$ cat config.mk
export PLATFORM = ihp-sg13g2
export DESIGN_NAME = spi_minion_valrdy
export DESIGN_NICKNAME = d
export VERILOG_FILES = /design/src/rtl/spi_minion_valrdy.sv
export SDC_FILE = /design/constraint.sdc
export NUM_CORES = 1
export LEC_CHECK = 0
export BUFFER_PORTS_ARGS = -buffer_cell sg13g2_buf_2
export CORE_MARGIN = 35
export CORE_UTILIZATION = 46
export CTS_BUF_LIST = sg13g2_buf_4
export DETAILED_ROUTE_END_ITERATION = 16
export PLACE_DENSITY = 0.64
export SLEW_MARGIN = 20
export SYNTH_ARGS = -nofsm -noshare
export SYNTH_HDL_FRONTEND = slang
export SYNTH_SLANG_ARGS = --single-unit
$ cat constraint.sdc
create_clock -name clk -period 1.3 [get_ports clk]
set_input_delay 0.13 -clock clk [delete_from_list [all_inputs] [get_ports clk]]
set_output_delay 0.13 -clock clk [all_outputs]
set_load 0.01 [all_outputs]
$ cat src/rtl/spi_minion_valrdy.sv
// spi_minion_valrdy: SPI mode-0 minion, full-duplex nbits-bit transfers with val/rdy parallel sides.
// Optional macro SPI_MINION_DROP_CNT_EN adds an 8-bit saturating count of discarded rx words.
`default_nettype none

module spi_minion_valrdy #(
  parameter int nbits = 34,
  parameter int cntw  = $clog2(nbits) + 1
) (
  input  logic             clk,
  input  logic             reset,
  input  logic             spi_cs,
  input  logic             spi_sclk,
  input  logic             spi_mosi,
  output logic             spi_miso,
  input  logic             tx_val,
  output logic             tx_rdy,
  input  logic [nbits-1:0] tx_msg,
  output logic             rx_val,
  input  logic             rx_rdy,
  output logic [nbits-1:0] rx_msg,
  output logic             err_ovf,
  output logic             err_unf,
  input  logic             err_clr
`ifdef SPI_MINION_DROP_CNT_EN
  ,
  output logic [7:0]       drop_cnt
`endif
);

  typedef enum logic [1:0] {
    WAIT_HIGH = 2'd0,
    IDLE      = 2'd1,
    ACTIVE    = 2'd2,
    COMMIT    = 2'd3
  } state_t;

  localparam logic [cntw-1:0] bits_full = cntw'(nbits);

  state_t            state;
  state_t            state_nxt;
  logic [2:0]        cs_sr;
  logic [2:0]        sclk_sr;
  logic [1:0]        mosi_sr;
  logic [1:0]        settle;
  logic              cs_sync;
  logic              mosi_sync;
  logic              cs_fall;
  logic              sclk_rise;
  logic              sclk_fall;
  logic              start;
  logic              commit_load;
  logic              commit_ovf;
  logic              commit_short;
  logic              shift_in;
  logic              shift_out;
  logic              tx_xfer;
  logic              tx_full;
  logic [nbits-1:0]  tx_buf;
  logic [nbits-1:0]  tx_shift;
  logic [nbits-1:0]  rx_shift;
  logic [cntw-1:0]   cnt;

  always_ff @(posedge clk) begin
    if (reset) begin
      cs_sr   <= 3'b111;
      sclk_sr <= 3'b000;
      mosi_sr <= 2'b00;
    end else begin
      cs_sr   <= {cs_sr[1:0], spi_cs};
      sclk_sr <= {sclk_sr[1:0], spi_sclk};
      mosi_sr <= {mosi_sr[0], spi_mosi};
    end
  end

  assign cs_sync   = cs_sr[1];
  assign mosi_sync = mosi_sr[1];
  assign cs_fall   = cs_sr[2] & ~cs_sr[1];
  assign sclk_rise = sclk_sr[1] & ~sclk_sr[2];
  assign sclk_fall = sclk_sr[2] & ~sclk_sr[1];

  // The cs stages reset high, so cs_sync is not trustworthy until the
  // pipeline has refilled from the pin; this keeps a CS already low at
  // reset release from being mistaken for a fresh high-then-fall.
  always_ff @(posedge clk) begin
    if (reset)              settle <= 2'd0;
    else if (settle != 2'd3) settle <= settle + 2'd1;
  end

  always_ff @(posedge clk) begin
    if (reset) state <= WAIT_HIGH;
    else       state <= state_nxt;
  end

  always_comb begin
    state_nxt    = state;
    start        = 1'b0;
    commit_load  = 1'b0;
    commit_ovf   = 1'b0;
    commit_short = 1'b0;
    case (state)
      WAIT_HIGH: if (settle == 2'd3 && cs_sync) state_nxt = IDLE;
      IDLE: begin
        if (cs_fall) begin
          state_nxt = ACTIVE;
          start     = 1'b1;
        end
      end
      ACTIVE: if (cs_sync) state_nxt = COMMIT;
      COMMIT: begin
        state_nxt = IDLE;
        if (cnt == bits_full) begin
          if (!rx_val || rx_rdy) commit_load = 1'b1;
          else                   commit_ovf  = 1'b1;
        end else begin
          commit_short = 1'b1;
        end
      end
      default: state_nxt = WAIT_HIGH;
    endcase
  end

  assign shift_in  = (state == ACTIVE) && sclk_rise;
  assign shift_out = (state == ACTIVE) && sclk_fall;
  assign tx_rdy    = ~tx_full;
  assign tx_xfer   = tx_val & ~tx_full;
  assign spi_miso  = (state == ACTIVE) && tx_shift[nbits-1];

  // A word accepted in the cs_fall cycle lands in the buffer for the next
  // transaction; the shift register takes the pre-edge buffer contents.
  always_ff @(posedge clk) begin
    if (reset) begin
      tx_buf  <= '0;
      tx_full <= 1'b0;
    end else if (tx_xfer) begin
      tx_buf  <= tx_msg;
      tx_full <= 1'b1;
    end else if (start) begin
      tx_full <= 1'b0;
    end
  end

  always_ff @(posedge clk) begin
    if (reset)          tx_shift <= '0;
    else if (start)     tx_shift <= tx_full ? tx_buf : '0;
    else if (shift_out) tx_shift <= {tx_shift[nbits-2:0], 1'b0};
  end

  always_ff @(posedge clk) begin
    if (reset) begin
      rx_shift <= '0;
      cnt      <= '0;
    end else if (start) begin
      cnt <= '0;
    end else if (shift_in) begin
      rx_shift <= {rx_shift[nbits-2:0], mosi_sync};
      if (cnt != bits_full) cnt <= cnt + 1'b1;
    end
  end

  always_ff @(posedge clk) begin
    if (reset) begin
      rx_msg <= '0;
      rx_val <= 1'b0;
    end else if (commit_load) begin
      rx_msg <= rx_shift;
      rx_val <= 1'b1;
    end else if (rx_val && rx_rdy) begin
      rx_val <= 1'b0;
    end
  end

  always_ff @(posedge clk) begin
    if (reset) begin
      err_ovf <= 1'b0;
      err_unf <= 1'b0;
    end else begin
      if (commit_ovf)            err_ovf <= 1'b1;
      else if (err_clr)          err_ovf <= 1'b0;
      if (start && !tx_full)     err_unf <= 1'b1;
      else if (err_clr)          err_unf <= 1'b0;
    end
  end

`ifdef SPI_MINION_DROP_CNT_EN
  logic drop_evt;
  assign drop_evt = commit_ovf | commit_short;

  always_ff @(posedge clk) begin
    if (reset)                             drop_cnt <= 8'd0;
    else if (err_clr)                      drop_cnt <= drop_evt ? 8'd1 : 8'd0;
    else if (drop_evt && drop_cnt != 8'hFF) drop_cnt <= drop_cnt + 8'd1;
  end
`else
  logic unused_short;
  assign unused_short = commit_short;
`endif

endmodule

`default_nettype wire

==> results.txt, run 1 <==
count of final hold-check violations - 0
# nets final - 1111
Hold EP - rx_shift[27]
Core Area - 28100 sq um
r2r startpoint - state[0]
IO Port Bufs - 80
Int Pwr - 8.26 mW
MaxCap Viol Count - 0
Synth Area per Inst - 18.7 sq um
Initial DRT Pass Iterations - 4
Startpoint Class - flip-flop
Clock power frac - 0.264
n_diodes - 0
Routed WL - 22700 um
Seq pwr share - 0.696
cells after synthesis - 705
Critical Path Start - state[0]
VDD IR max - 6.92 mV
Power Density - 585 nW/um^2
initial antenna violation count - 0
H-tree levels - 5
pre-CTS WS - 0.0946 ns
Tot Pwr - 9.67 mW
#FFs+latches synth - 159
Hold Crit Class - input pin to flip-flop
# IOs - 81
Hold WS - 0.0386 ns
grt Metal2 use - 0.130
Initial Util - 0.468
crit share post-route - 0.918
post-placement cell count - 978
Slew HR - 0.903
Clock Skew - 0.00745 ns
Hold Path Origin - reset
Final Cell Area - 16500 sq um
Final TNS setup - 0 ns
CP cell instances - nor2b_1, and3_2, buf_8, buf_1, a221oi_1, nor3_1
Row Count - 44
drc violations - 0
total gr overflow - 0
Clock Tree Root - buf_4
setup ws final - 0.107 ns
worst reg-to-reg setup slack - 0.11 ns
path depth of the worst reg2reg path - 6
Net Switching - 1.41 mW
actual slew at the worst max-slew pin - 0.244 ns
first-pass GRT wire length - 36400 um
reg2reg end - tx_shift[2]
GRT Metal4 Usage - 0
CTS Buf Count - 49
Cell Area, Synth - 13200 sq um
Setup violations, final - 0
CTS tree - built
Total GRT Usage - 0.0534
Core Util, Final - 0.588
kind of critical path - flip-flop to flip-flop
top_reg_cell synth - dfrbpq_1
die height - 239 um
failing checks - fanout limit
Ys Warns - 1
Layout Cells excl Fill - 1068
crit path time final - 1.19 ns
fillers - 1485
sequential share of the synthesized area - 0.592
Worst Hold Depth - 3
Vias/cell - 5.00
share of layout cells above drive strength 1 - 0.150
via count - 5345
slowest CP cell - dfrbpq_1
Final ANT Viol Nets - 0
vias in the first global route - 5820
Max Buffers Root-to-Sink - 3
Placed Area - 15200 sq um
CTS Sinks - 159
synth unique cells - 32
Combinational Power Share - 0.040
CP Capture Type - flip-flop
Switching Share - 0.146
largest fanout on the critical path - 8
grt Metal3 use - 0.0879
RSZ-0062 raised after global routing - false
WP data required - 1.54 ns
drt wl/cell - 21.3 um
gr busiest metal - Metal2
well-tap cell count - 0
HPWL after detailed placement - 17100 um
status - finished with violations
clock insertion delay at the later pin of the skew report - 0.38 ns
Syn-to-layout area delta - 25.7%
1st-iter DRT viols - 209
Die X-Extent - 239 um
CP arrival - 1.43 ns
largest net degree at the start of global routing - 17
Pleak - 807 nW
Reg clk slew, reported paths - 0.04 ns
pins over their fanout limit - 1
gp weighted congestion - 0.514
largest stage delay on the critical path - 0.22 ns
fmax - 838 MHz
Max Slew Vio Count - 0
full die area - 57200 sq um
==> worst max path at each step <==
stage                   end  cells past startpoint
2_1_floorplan    rx_msg[10]                      6
5_1_grt         tx_shift[8]                      6
4_1_cts        tx_shift[20]                      6
3_5_place_dp   tx_shift[20]                      6
6_report        tx_shift[2]                      6
3_3_place_gp   tx_shift[24]                      6
==> worst max-delay path, delay by kind of cell, from the launching register on <==
kind,cells,cell delay (ns)
DFF,1,0.22
AOI/OAI and AO/OA,1,0.10
and+or+nand+nor,3,0.49
buffers and inverters,2,0.23
==> final cells by class <==
| type | instances | area, sq um | area share |
|---|---|---|---|
| clock buffers | 49 | 711 | 0.0430 |
| clock inverters | 1 | 5.44 | 0.000329 |
| inverters | 7 | 38.1 | 0.00230 |
| multi-input cells | 480 | 4650 | 0.281 |
| flip-flops and latches | 159 | 7790 | 0.471 |
| tie cells | 159 | 1150 | 0.0698 |
| repair buffers | 213 | 2180 | 0.132 |
==> state kept, by name (all words and copies together) (netlist names), 3 cells and up <==
| signal | flops |
|---|---|
| tx_shift | 34 |
| rx_shift | 34 |
| cs_sr | 3 |
| rx_msg | 34 |
| sclk_sr | 3 |
| cnt | 7 |
| tx_buf | 34 |
==> power by group through the flow <==
stage / sequential (mW) / combinational [mW] / clock [mW]
final: 6.74 / 0.382 / 2.55
after global routing: 6.73 / 0.434 / 2.86
after CTS: 6.74 / 0.378 / 2.62
after detailed placement: 6.82 / 0.305 / 0
after global placement: 6.81 / 0.302 / 0
after floorplan: 6.80 / 0.191 / 0
==> logic make-up after synthesis <==
family	share of synthesized area
compound gates	0.0927
xor+xnor	0.00662
flops	0.592
simple gates	0.205
other cells	0.000552
buf+inv	0.0539
mux	0.0488
==> repair_timing <==
item	CTS	global route
setup endpoints to repair	0	4
setup buffers	0	1
resized for setup	0	1
endpoints found under the hold margin	40	0
hold buffers	39	0
==> cell usage in the layout, fill, tap and decap left out, types with 4 or more instances in the layout <==
cell           synthesis  final
nor3_1                33     33
nor2b_1              111    111
tiehi                  1    159
dlygate4sd3_1          0     39
nand2b_1               7      7
nor2_1                10     10
mux2_2                 4      4
buf_1                 30     74
buf_8                  4      6
a21oi_1               76     76
buf_2                 15     91
inv_1                  7      8
dfrbpq_1             159    159
a221oi_1              32     32
mux2_1                31     31
buf_4                  6     52
nand2_1              144    144
==> cells in the mapped netlist, types with 7 or more instances <==
cell | number | area (sq um)
dfrbpq_1 | 159 | 7790
nand2_1 | 144 | 1050
nor2b_1 | 111 | 1010
a21oi_1 | 76 | 689
nor3_1 | 33 | 299
a221oi_1 | 32 | 464
mux2_1 | 31 | 562
buf_1 | 30 | 218
buf_2 | 15 | 136
nor2_1 | 10 | 72.6
inv_1 | 7 | 38.1
nand2b_1 | 7 | 63.5
==> metal layers <==
metal   routed length (um)  part of all wire  up-vias
Metal1                   -                 -     3074
Metal2               12600              0.56     2242
Metal3                9930              0.44       29
Metal4                 158            0.0070        0
Metal5                   0                 0        -
No activity file was read; power rests on OpenSTA's default activity.
==> inputs of run 2 (changes only) <==
Settings changed: ABC_AREA set to 1, CORE_MARGIN 35 to 22.
==> results.txt, run 2 <==
worst reg-to-reg setup slack - 0.15 ns (+0.04 ns)
CP Capture Type - flip-flop
#FFs+latches synth - 159 (unchanged)
Clock Skew - 0.00748 ns (+0.0000359 ns)
most frequent cells in the layout - tiehi, dfrbpq_1, a21oi_1
clock insertion delay at the later pin of the skew report - 0.39 ns (about the same)
die height - 210 um (-12%)
Max Buffers Root-to-Sink - 3 (unchanged)
Worst Hold Depth - 1 (-2)
top-area cell type share of the netlist area - 0.611 (+0.0194)
CP cell instances - inv_1, nand4_1, buf_4, nor2_2, buf_8, buf_1, a22oi_1, a21oi_1
CTS Sinks - 159 (unchanged)
Buf/Inv on CP - 4 (+2)
largest cells by area after synthesis - dfrbpq_1, a21oi_1, o21ai_1
status - finished with violations
MaxCap Viol Count - 0 (unchanged)
commonest non-fill, non-tap cell in the layout - tiehi
synth unique cells - 25 (-22%)
total gr overflow - 0 (unchanged)
count of final hold-check violations - 0 (unchanged)
mux cell area share after synthesis - 0 (-0.0488)
drt wl/cell - 21.0 um (-1.3%)
Metal3 WL post-DR - 8740 um (-12%)
Synth Area per Inst - 18.4 sq um (-1.6%)
first-pass GRT wire length - 35700 um (-1.9%)
vias in the first global route - 5654 (-2.9%)
RSZ-0062 raised after global routing - false
gp weighted congestion - 0.528 (+2.7%)
full die area - 44300 sq um (-23%)
cells after synthesis - 694 (-1.6%)
WL Metal4 - 689 um (+340%)
Tot Pwr - 9.72 mW (+0.46%)
# nets final - 1106 (-0.45%)
Syn-to-layout area delta - 27.5%
well-tap cell count - 0 (unchanged)
# IOs - 81 (unchanged)
1st-iter DRT viols - 235 (+12%)
wire length on Metal2 - 12900 um (+2.0%)
Clock Tree Root - buf_4
Startpoint Class - flip-flop
Max Slew Vio Count - 0 (unchanged)
sequential share of the synthesized area - 0.611 (+0.0194)
n_diodes - 0 (unchanged)
Core Area - 27000 sq um (-3.9%)
HPWL after detailed placement - 16700 um (-2.6%)
largest stage delay on the critical path - 0.20 ns (-0.02 ns)
largest fanout on the critical path - 8 (unchanged)
Cell Area, Synth - 12700 sq um (-3.2%)
Pleak - 760 nW (-5.8%)
slowest CP cell - dfrbpq_2
drc violations - 0 (unchanged)
r2r startpoint - state[1]
failing checks - fanout limit
crit path time final - 1.15 ns (-0.0392 ns)
leading area contributor after synthesis - dfrbpq_1
CTS tree - built
Die X-Extent - 210 um (-12%)
Setup violations, final - 0 (unchanged)
via count - 5522 (+3.3%)
path depth of the worst reg2reg path - 8 (+2)
Routed WL - 22300 um (-1.8%)
Total GRT Usage - 0.0685 (+0.0151)
CP top delay family - buffers and inverters
Row Count - 43 (-2.3%)
xor and xnor area share after synthesis - 0 (-0.00662)
largest net degree at the start of global routing - 17 (unchanged)
Final ANT Viol Nets - 0 (unchanged)
Core Util, Final - 0.602 (+0.0135)
crit share post-route - 0.888 (-0.0302)
VDD IR max - 5.22 mV (-25%)
largest family of logic cells by synthesized area - compound AO/OA/AOI/OAI gates
kind of critical path - flip-flop to flip-flop
Initial DRT Pass Iterations - 4 (unchanged)
actual slew at the worst max-slew pin - 0.229 ns (-0.0153 ns)
pins over their fanout limit - 1 (unchanged)
Hold Path Origin - sclk_sr[0]
CTS Buf Count - 49 (unchanged)
initial antenna violation count - 0 (unchanged)
Vias/cell - 5.19 (+3.8%)
reg2reg end - tx_shift[23]
CP arrival - 1.41 ns (-0.02 ns)
Reg clk slew, reported paths - 0.04 ns (about the same)
share of layout cells above drive strength 1 - 0.198 (+0.0477)
Hold Crit Class - flip-flop to flip-flop
Ys Warns - 1 (unchanged)
Final TNS setup - 0 ns (unchanged)
cell with the most instances after synthesis - dfrbpq_1
Slew HR - 0.909 (+0.00611)
Initial Util - 0.472 (+0.00381)
WP data required - 1.56 ns (+0.02 ns)
top_reg_cell synth - dfrbpq_1
Simple-Gate Fraction of Synth Area - 0.126 (-0.0796)
Compound-Gate Fraction of Synth Area - 0.180 (+0.0878)
Power Density - 598 nW/um^2 (+2.2%)
H-tree levels - 5 (unchanged)
Hold EP - sclk_sr[1]
fmax - 866 MHz (+3.4%)
Synth top cells by count - dfrbpq_1, a21oi_1, o21ai_1
IO Port Bufs - 80 (unchanged)
-- run 2: cell types whose count changed in the layout (fill, tap and decap cells not counted), moves of 27 or more --
cell      delta
inv_1       +61
nor3_1      -27
nor2b_1    -105
nor2_1      +58
nand2_1    -129
mux2_1      -31
nor3_2      +32
a221oi_1    -32
o21ai_1    +102
a22oi_1     +31
a21oi_1     +34
-- run 2: routing by layer --
layer,global-route usage,vias up,part of all wire
Metal1,-,3056,-
Metal3,0.0992,118,0.39
Metal5,0,-,0
Metal4,0.00249,0,0.031
Metal2,0.182,2348,0.58
-- run 2: where the power goes --
group	switching [mW]	total (mW)	internal, mW
Combinational	0.222	0.400	0.179
Sequential	0.0432	6.78	6.73
Clock	1.16	2.54	1.38
Total	1.43	9.72	8.29
-- run 2: kinds of logic after synthesis --
| family | count (synthesis) |
|---|---|
| flops | 159 |
| compound gates | 247 |
| buf+inv | 125 |
| other cells | 1 |
| simple gates | 162 |
-- run 2: worst max path at each step --
stage / startpoint / slack [ns] / depth (start not counted) / endpoint
after CTS: state[1] / 0.09 / 8 / err_unf
after global routing: cnt[0] / 0.04 / 9 / rx_msg[17]
after global placement: state[0] / 0.05 / 5 / tx_shift[22]
after detailed placement: state[0] / -0.19 / 6 / tx_shift[25]
after floorplan: cnt[1] / 0.39 / 9 / rx_msg[24]
final: state[1] / 0.15 / 8 / tx_shift[23]
-- run 2: area by class of cell --
type                            instances  area, sq um
Clock buffer                           49          711
Clock inverter                          1         5.44
Fill cell                            1413        10700
Inverter                               72          414
Multi-Input combinational cell        409         3900
Sequential cell                       159         7790
Tie cell                              159         1150
Timing Repair Buffer                  214         2270
-- run 2: per-stage QoR --
stage | cells | hold WS (ns) | instance area [sq um] | setup slack (ns)
after global routing | 1063 | 0.237 | 16200 | 0.0352
after global placement | 968 | 0.251 | 14800 | 0.0534
final | 1063 | 0.264 | 16200 | 0.146
after floorplan | 852 | 0.220 | 13900 | 0.395
after CTS | 1064 | 0.253 | 16300 | 0.0880
after detailed placement | 970 | 0.258 | 14800 | -0.194
-- run 2: worst reg2reg max path, stage delays in order, from the launching register on --
cell and delay (ns):
dfrbpq_2 0.20, inv_1 0.05, nand4_1 0.11, buf_4 0.11, nor2_2 0.11, buf_8 0.10
buf_1 0.17, a22oi_1 0.10, a21oi_1 0.09
-- run 2: repair_timing --
item / in CTS / in global routing
endpoints found under the setup margin: 11 / 1
setup buffers: 2 / 0
hold endpoints to repair: 43 / 0
hold buffers: 42 / 0
resized for setup: 0 / 2
pin swaps: 2 / 1
==> inputs of run 3 (changes only) <==
Settings changed: CELL_PAD_IN_SITES_DETAIL_PLACEMENT set to 0, CELL_PAD_IN_SITES_GLOBAL_PLACEMENT set to 2, CORE_UTILIZATION 46 to 41, PLACE_DENSITY 0.64 to 0.8, REMOVE_ABC_BUFFERS set to 1.
==> results.txt, run 3 (synthesized netlist as in run 2, its figures left out) <==
CP arrival - 1.43 ns (+0.02 ns)
full die area - 48500 sq um (+9.6%)
r2r startpoint - state[1]
Metal3 WL post-DR - 9270 um (+6.0%)
CTS tree - built
status - finished with violations
wire length on Metal2 - 12500 um (-2.7%)
Max Slew Vio Count - 0 (unchanged)
largest net degree at the start of global routing - 17 (unchanged)
WP data required - 1.56 ns (about the same)
Row Count - 46 (+7.0%)
Hold EP - sclk_sr[1]
Max Buffers Root-to-Sink - 3 (unchanged)
actual slew at the worst max-slew pin - 0.219 ns (-0.0102 ns)
Critical Path Start - state[1]
WL Metal4 - 382 um (-45%)
largest fanout on the critical path - 7 (-1)
Placed Area - 14900 sq um (+0.39%)
Clock Tree Root - buf_4
worst reg-to-reg setup slack - 0.13 ns (about the same)
kind of critical path - flip-flop to flip-flop
n_diodes - 0 (unchanged)
count of final hold-check violations - 0 (unchanged)
drc violations - 0 (unchanged)
Hold Crit Class - flip-flop to flip-flop
CP Capture Type - flip-flop
VDD IR max - 12.6 mV (+140%)
most frequent cells in the layout - dfrbpq_1, tiehi, a21oi_1
Hold Path Origin - sclk_sr[0]
Initial DRT Pass Iterations - 4 (unchanged)
Total GRT Usage - 0.0630 (-0.00550)
failing checks - fanout limit
crit path time final - 1.17 ns (+0.0134 ns)
MaxCap Viol Count - 0 (unchanged)
pre-CTS WS - 0.0941 ns (+0.288 ns)
gp weighted congestion - 0.508 (-3.8%)
path depth of the worst reg2reg path - 8 (unchanged)
Layout Cells excl Fill - 1069 (+0.56%)
vias in the first global route - 5940 (+5.1%)
Startpoint Class - flip-flop
reg2reg end - tx_shift[22]
Pleak - 971 nW (+28%)
CTS Sinks - 159 (unchanged)
Reg clk slew, reported paths - 0.04 ns (about the same)
IO Port Bufs - 80 (unchanged)
Core Area - 30600 sq um (+13%)
Final ANT Viol Nets - 0 (unchanged)
register area - 7790 sq um (about the same)
total gr overflow - 0 (unchanged)
pins over their fanout limit - 1 (unchanged)
area occupied by multi-input gates - 3900 sq um (unchanged)
first-pass GRT wire length - 35900 um (+0.42%)
die height - 220 um (+4.7%)
1st-iter DRT viols - 201 (-14%)
# nets final - 1112 (+0.54%)
Clock Skew - 0.00783 ns (+0.000343 ns)
Hold WS - 0.260 ns (-0.00335 ns)
Worst Hold Depth - 1 (unchanged)
crit share post-route - 0.898 (+0.0103)
Setup violations, final - 0 (unchanged)
drt wl/cell - 20.8 um (-1.1%)
HPWL after detailed placement - 16800 um (+1.2%)
share of layout cells above drive strength 1 - 0.201 (+0.00357)
Initial Util - 0.416 (-0.0560)
Core Util, Final - 0.532 (-0.0699)
Syn-to-layout area delta - 27.9%
Routed WL - 22200 um (-0.58%)
Final Cell Area - 16300 sq um (+0.29%)
H-tree levels - 5 (unchanged)
fmax - 856 MHz (-1.1%)
Power Density - 598 nW/um^2 (about the same)
well-tap cell count - 0 (unchanged)
via count - 5531 (+0.16%)
clock insertion delay at the later pin of the skew report - 0.39 ns (about the same)
Vias/cell - 5.17 (-0.40%)
fillers - 1762 (+25%)
setup ws final - 0.132 ns (-0.0134 ns)
RSZ-0062 raised after global routing - false
Die X-Extent - 220 um (+4.7%)
initial antenna violation count - 0 (unchanged)
post-placement cell count - 976 (+0.62%)
CTS Buf Count - 49 (unchanged)
# IOs - 81 (unchanged)
Slew HR - 0.913 (+0.00406)
-- run 3: cell types whose count changed in the layout (fill, tap and decap cells not counted) --
cell,delta
dfrbpq_2,-2
buf_4,-1
buf_1,-1
buf_2,+8
dfrbpq_1,+2
-- run 3: what timing repair did --
action,CTS,global route
setup buffers,0,2
hold endpoints to repair,43,0
hold buffers,41,0
endpoints found under the setup margin,0,17
resized for setup,0,4
-- run 3: worst max-delay path, stage by stage (launching register included) --
cell and delay [ns]:
dfrbpq_1 0.21, inv_1 0.06, nand4_1 0.14, buf_1 0.11, nand2_2 0.06, buf_2 0.13, buf_1 0.16, o21ai_1 0.08
a21oi_1 0.08
-- run 3: stage by stage --
stage	setup TNS (ns)	total power [mW]
after floorplan	-78.89	7.02
after global placement	0	7.18
after detailed placement	0	7.18
after CTS	0	9.81
after global routing	0	10.1
final	0	9.75
-- run 3: area by class of cell --
type	count	area share
clock buffer	49	0.0436
clock inverter	1	0.000334
inverter	72	0.0254
multi-input combinational	409	0.240
sequential	159	0.478
tie	159	0.0708
timing repair buffer	220	0.142
-- run 3: how the worst max path moves through the flow --
stage,endpoint,slack [ns],cells past startpoint
floorplan,tx_shift[10],-1.16,4
global placement,rx_msg[0],0.13,8
detailed placement,tx_shift[8],0.09,7
CTS,tx_shift[8],0.08,7
global route,tx_shift[18],0.02,7
finish,tx_shift[22],0.13,8
-- run 3: layer usage --
layer / global-route usage / up-vias / part of all wire
Metal1: - / 3071 / -
Metal2: 0.162 / 2398 / 0.57
Metal3: 0.0969 / 62 / 0.42
Metal4: 0.000367 / 0 / 0.017
Metal5: 0 / - / 0
-- run 3: power breakdown --
part / switching, mW / total, mW / internal (mW)
registers: 0.0454 / 6.78 / 6.73
clock network: 1.19 / 2.56 / 1.38
logic: 0.218 / 0.411 / 0.193
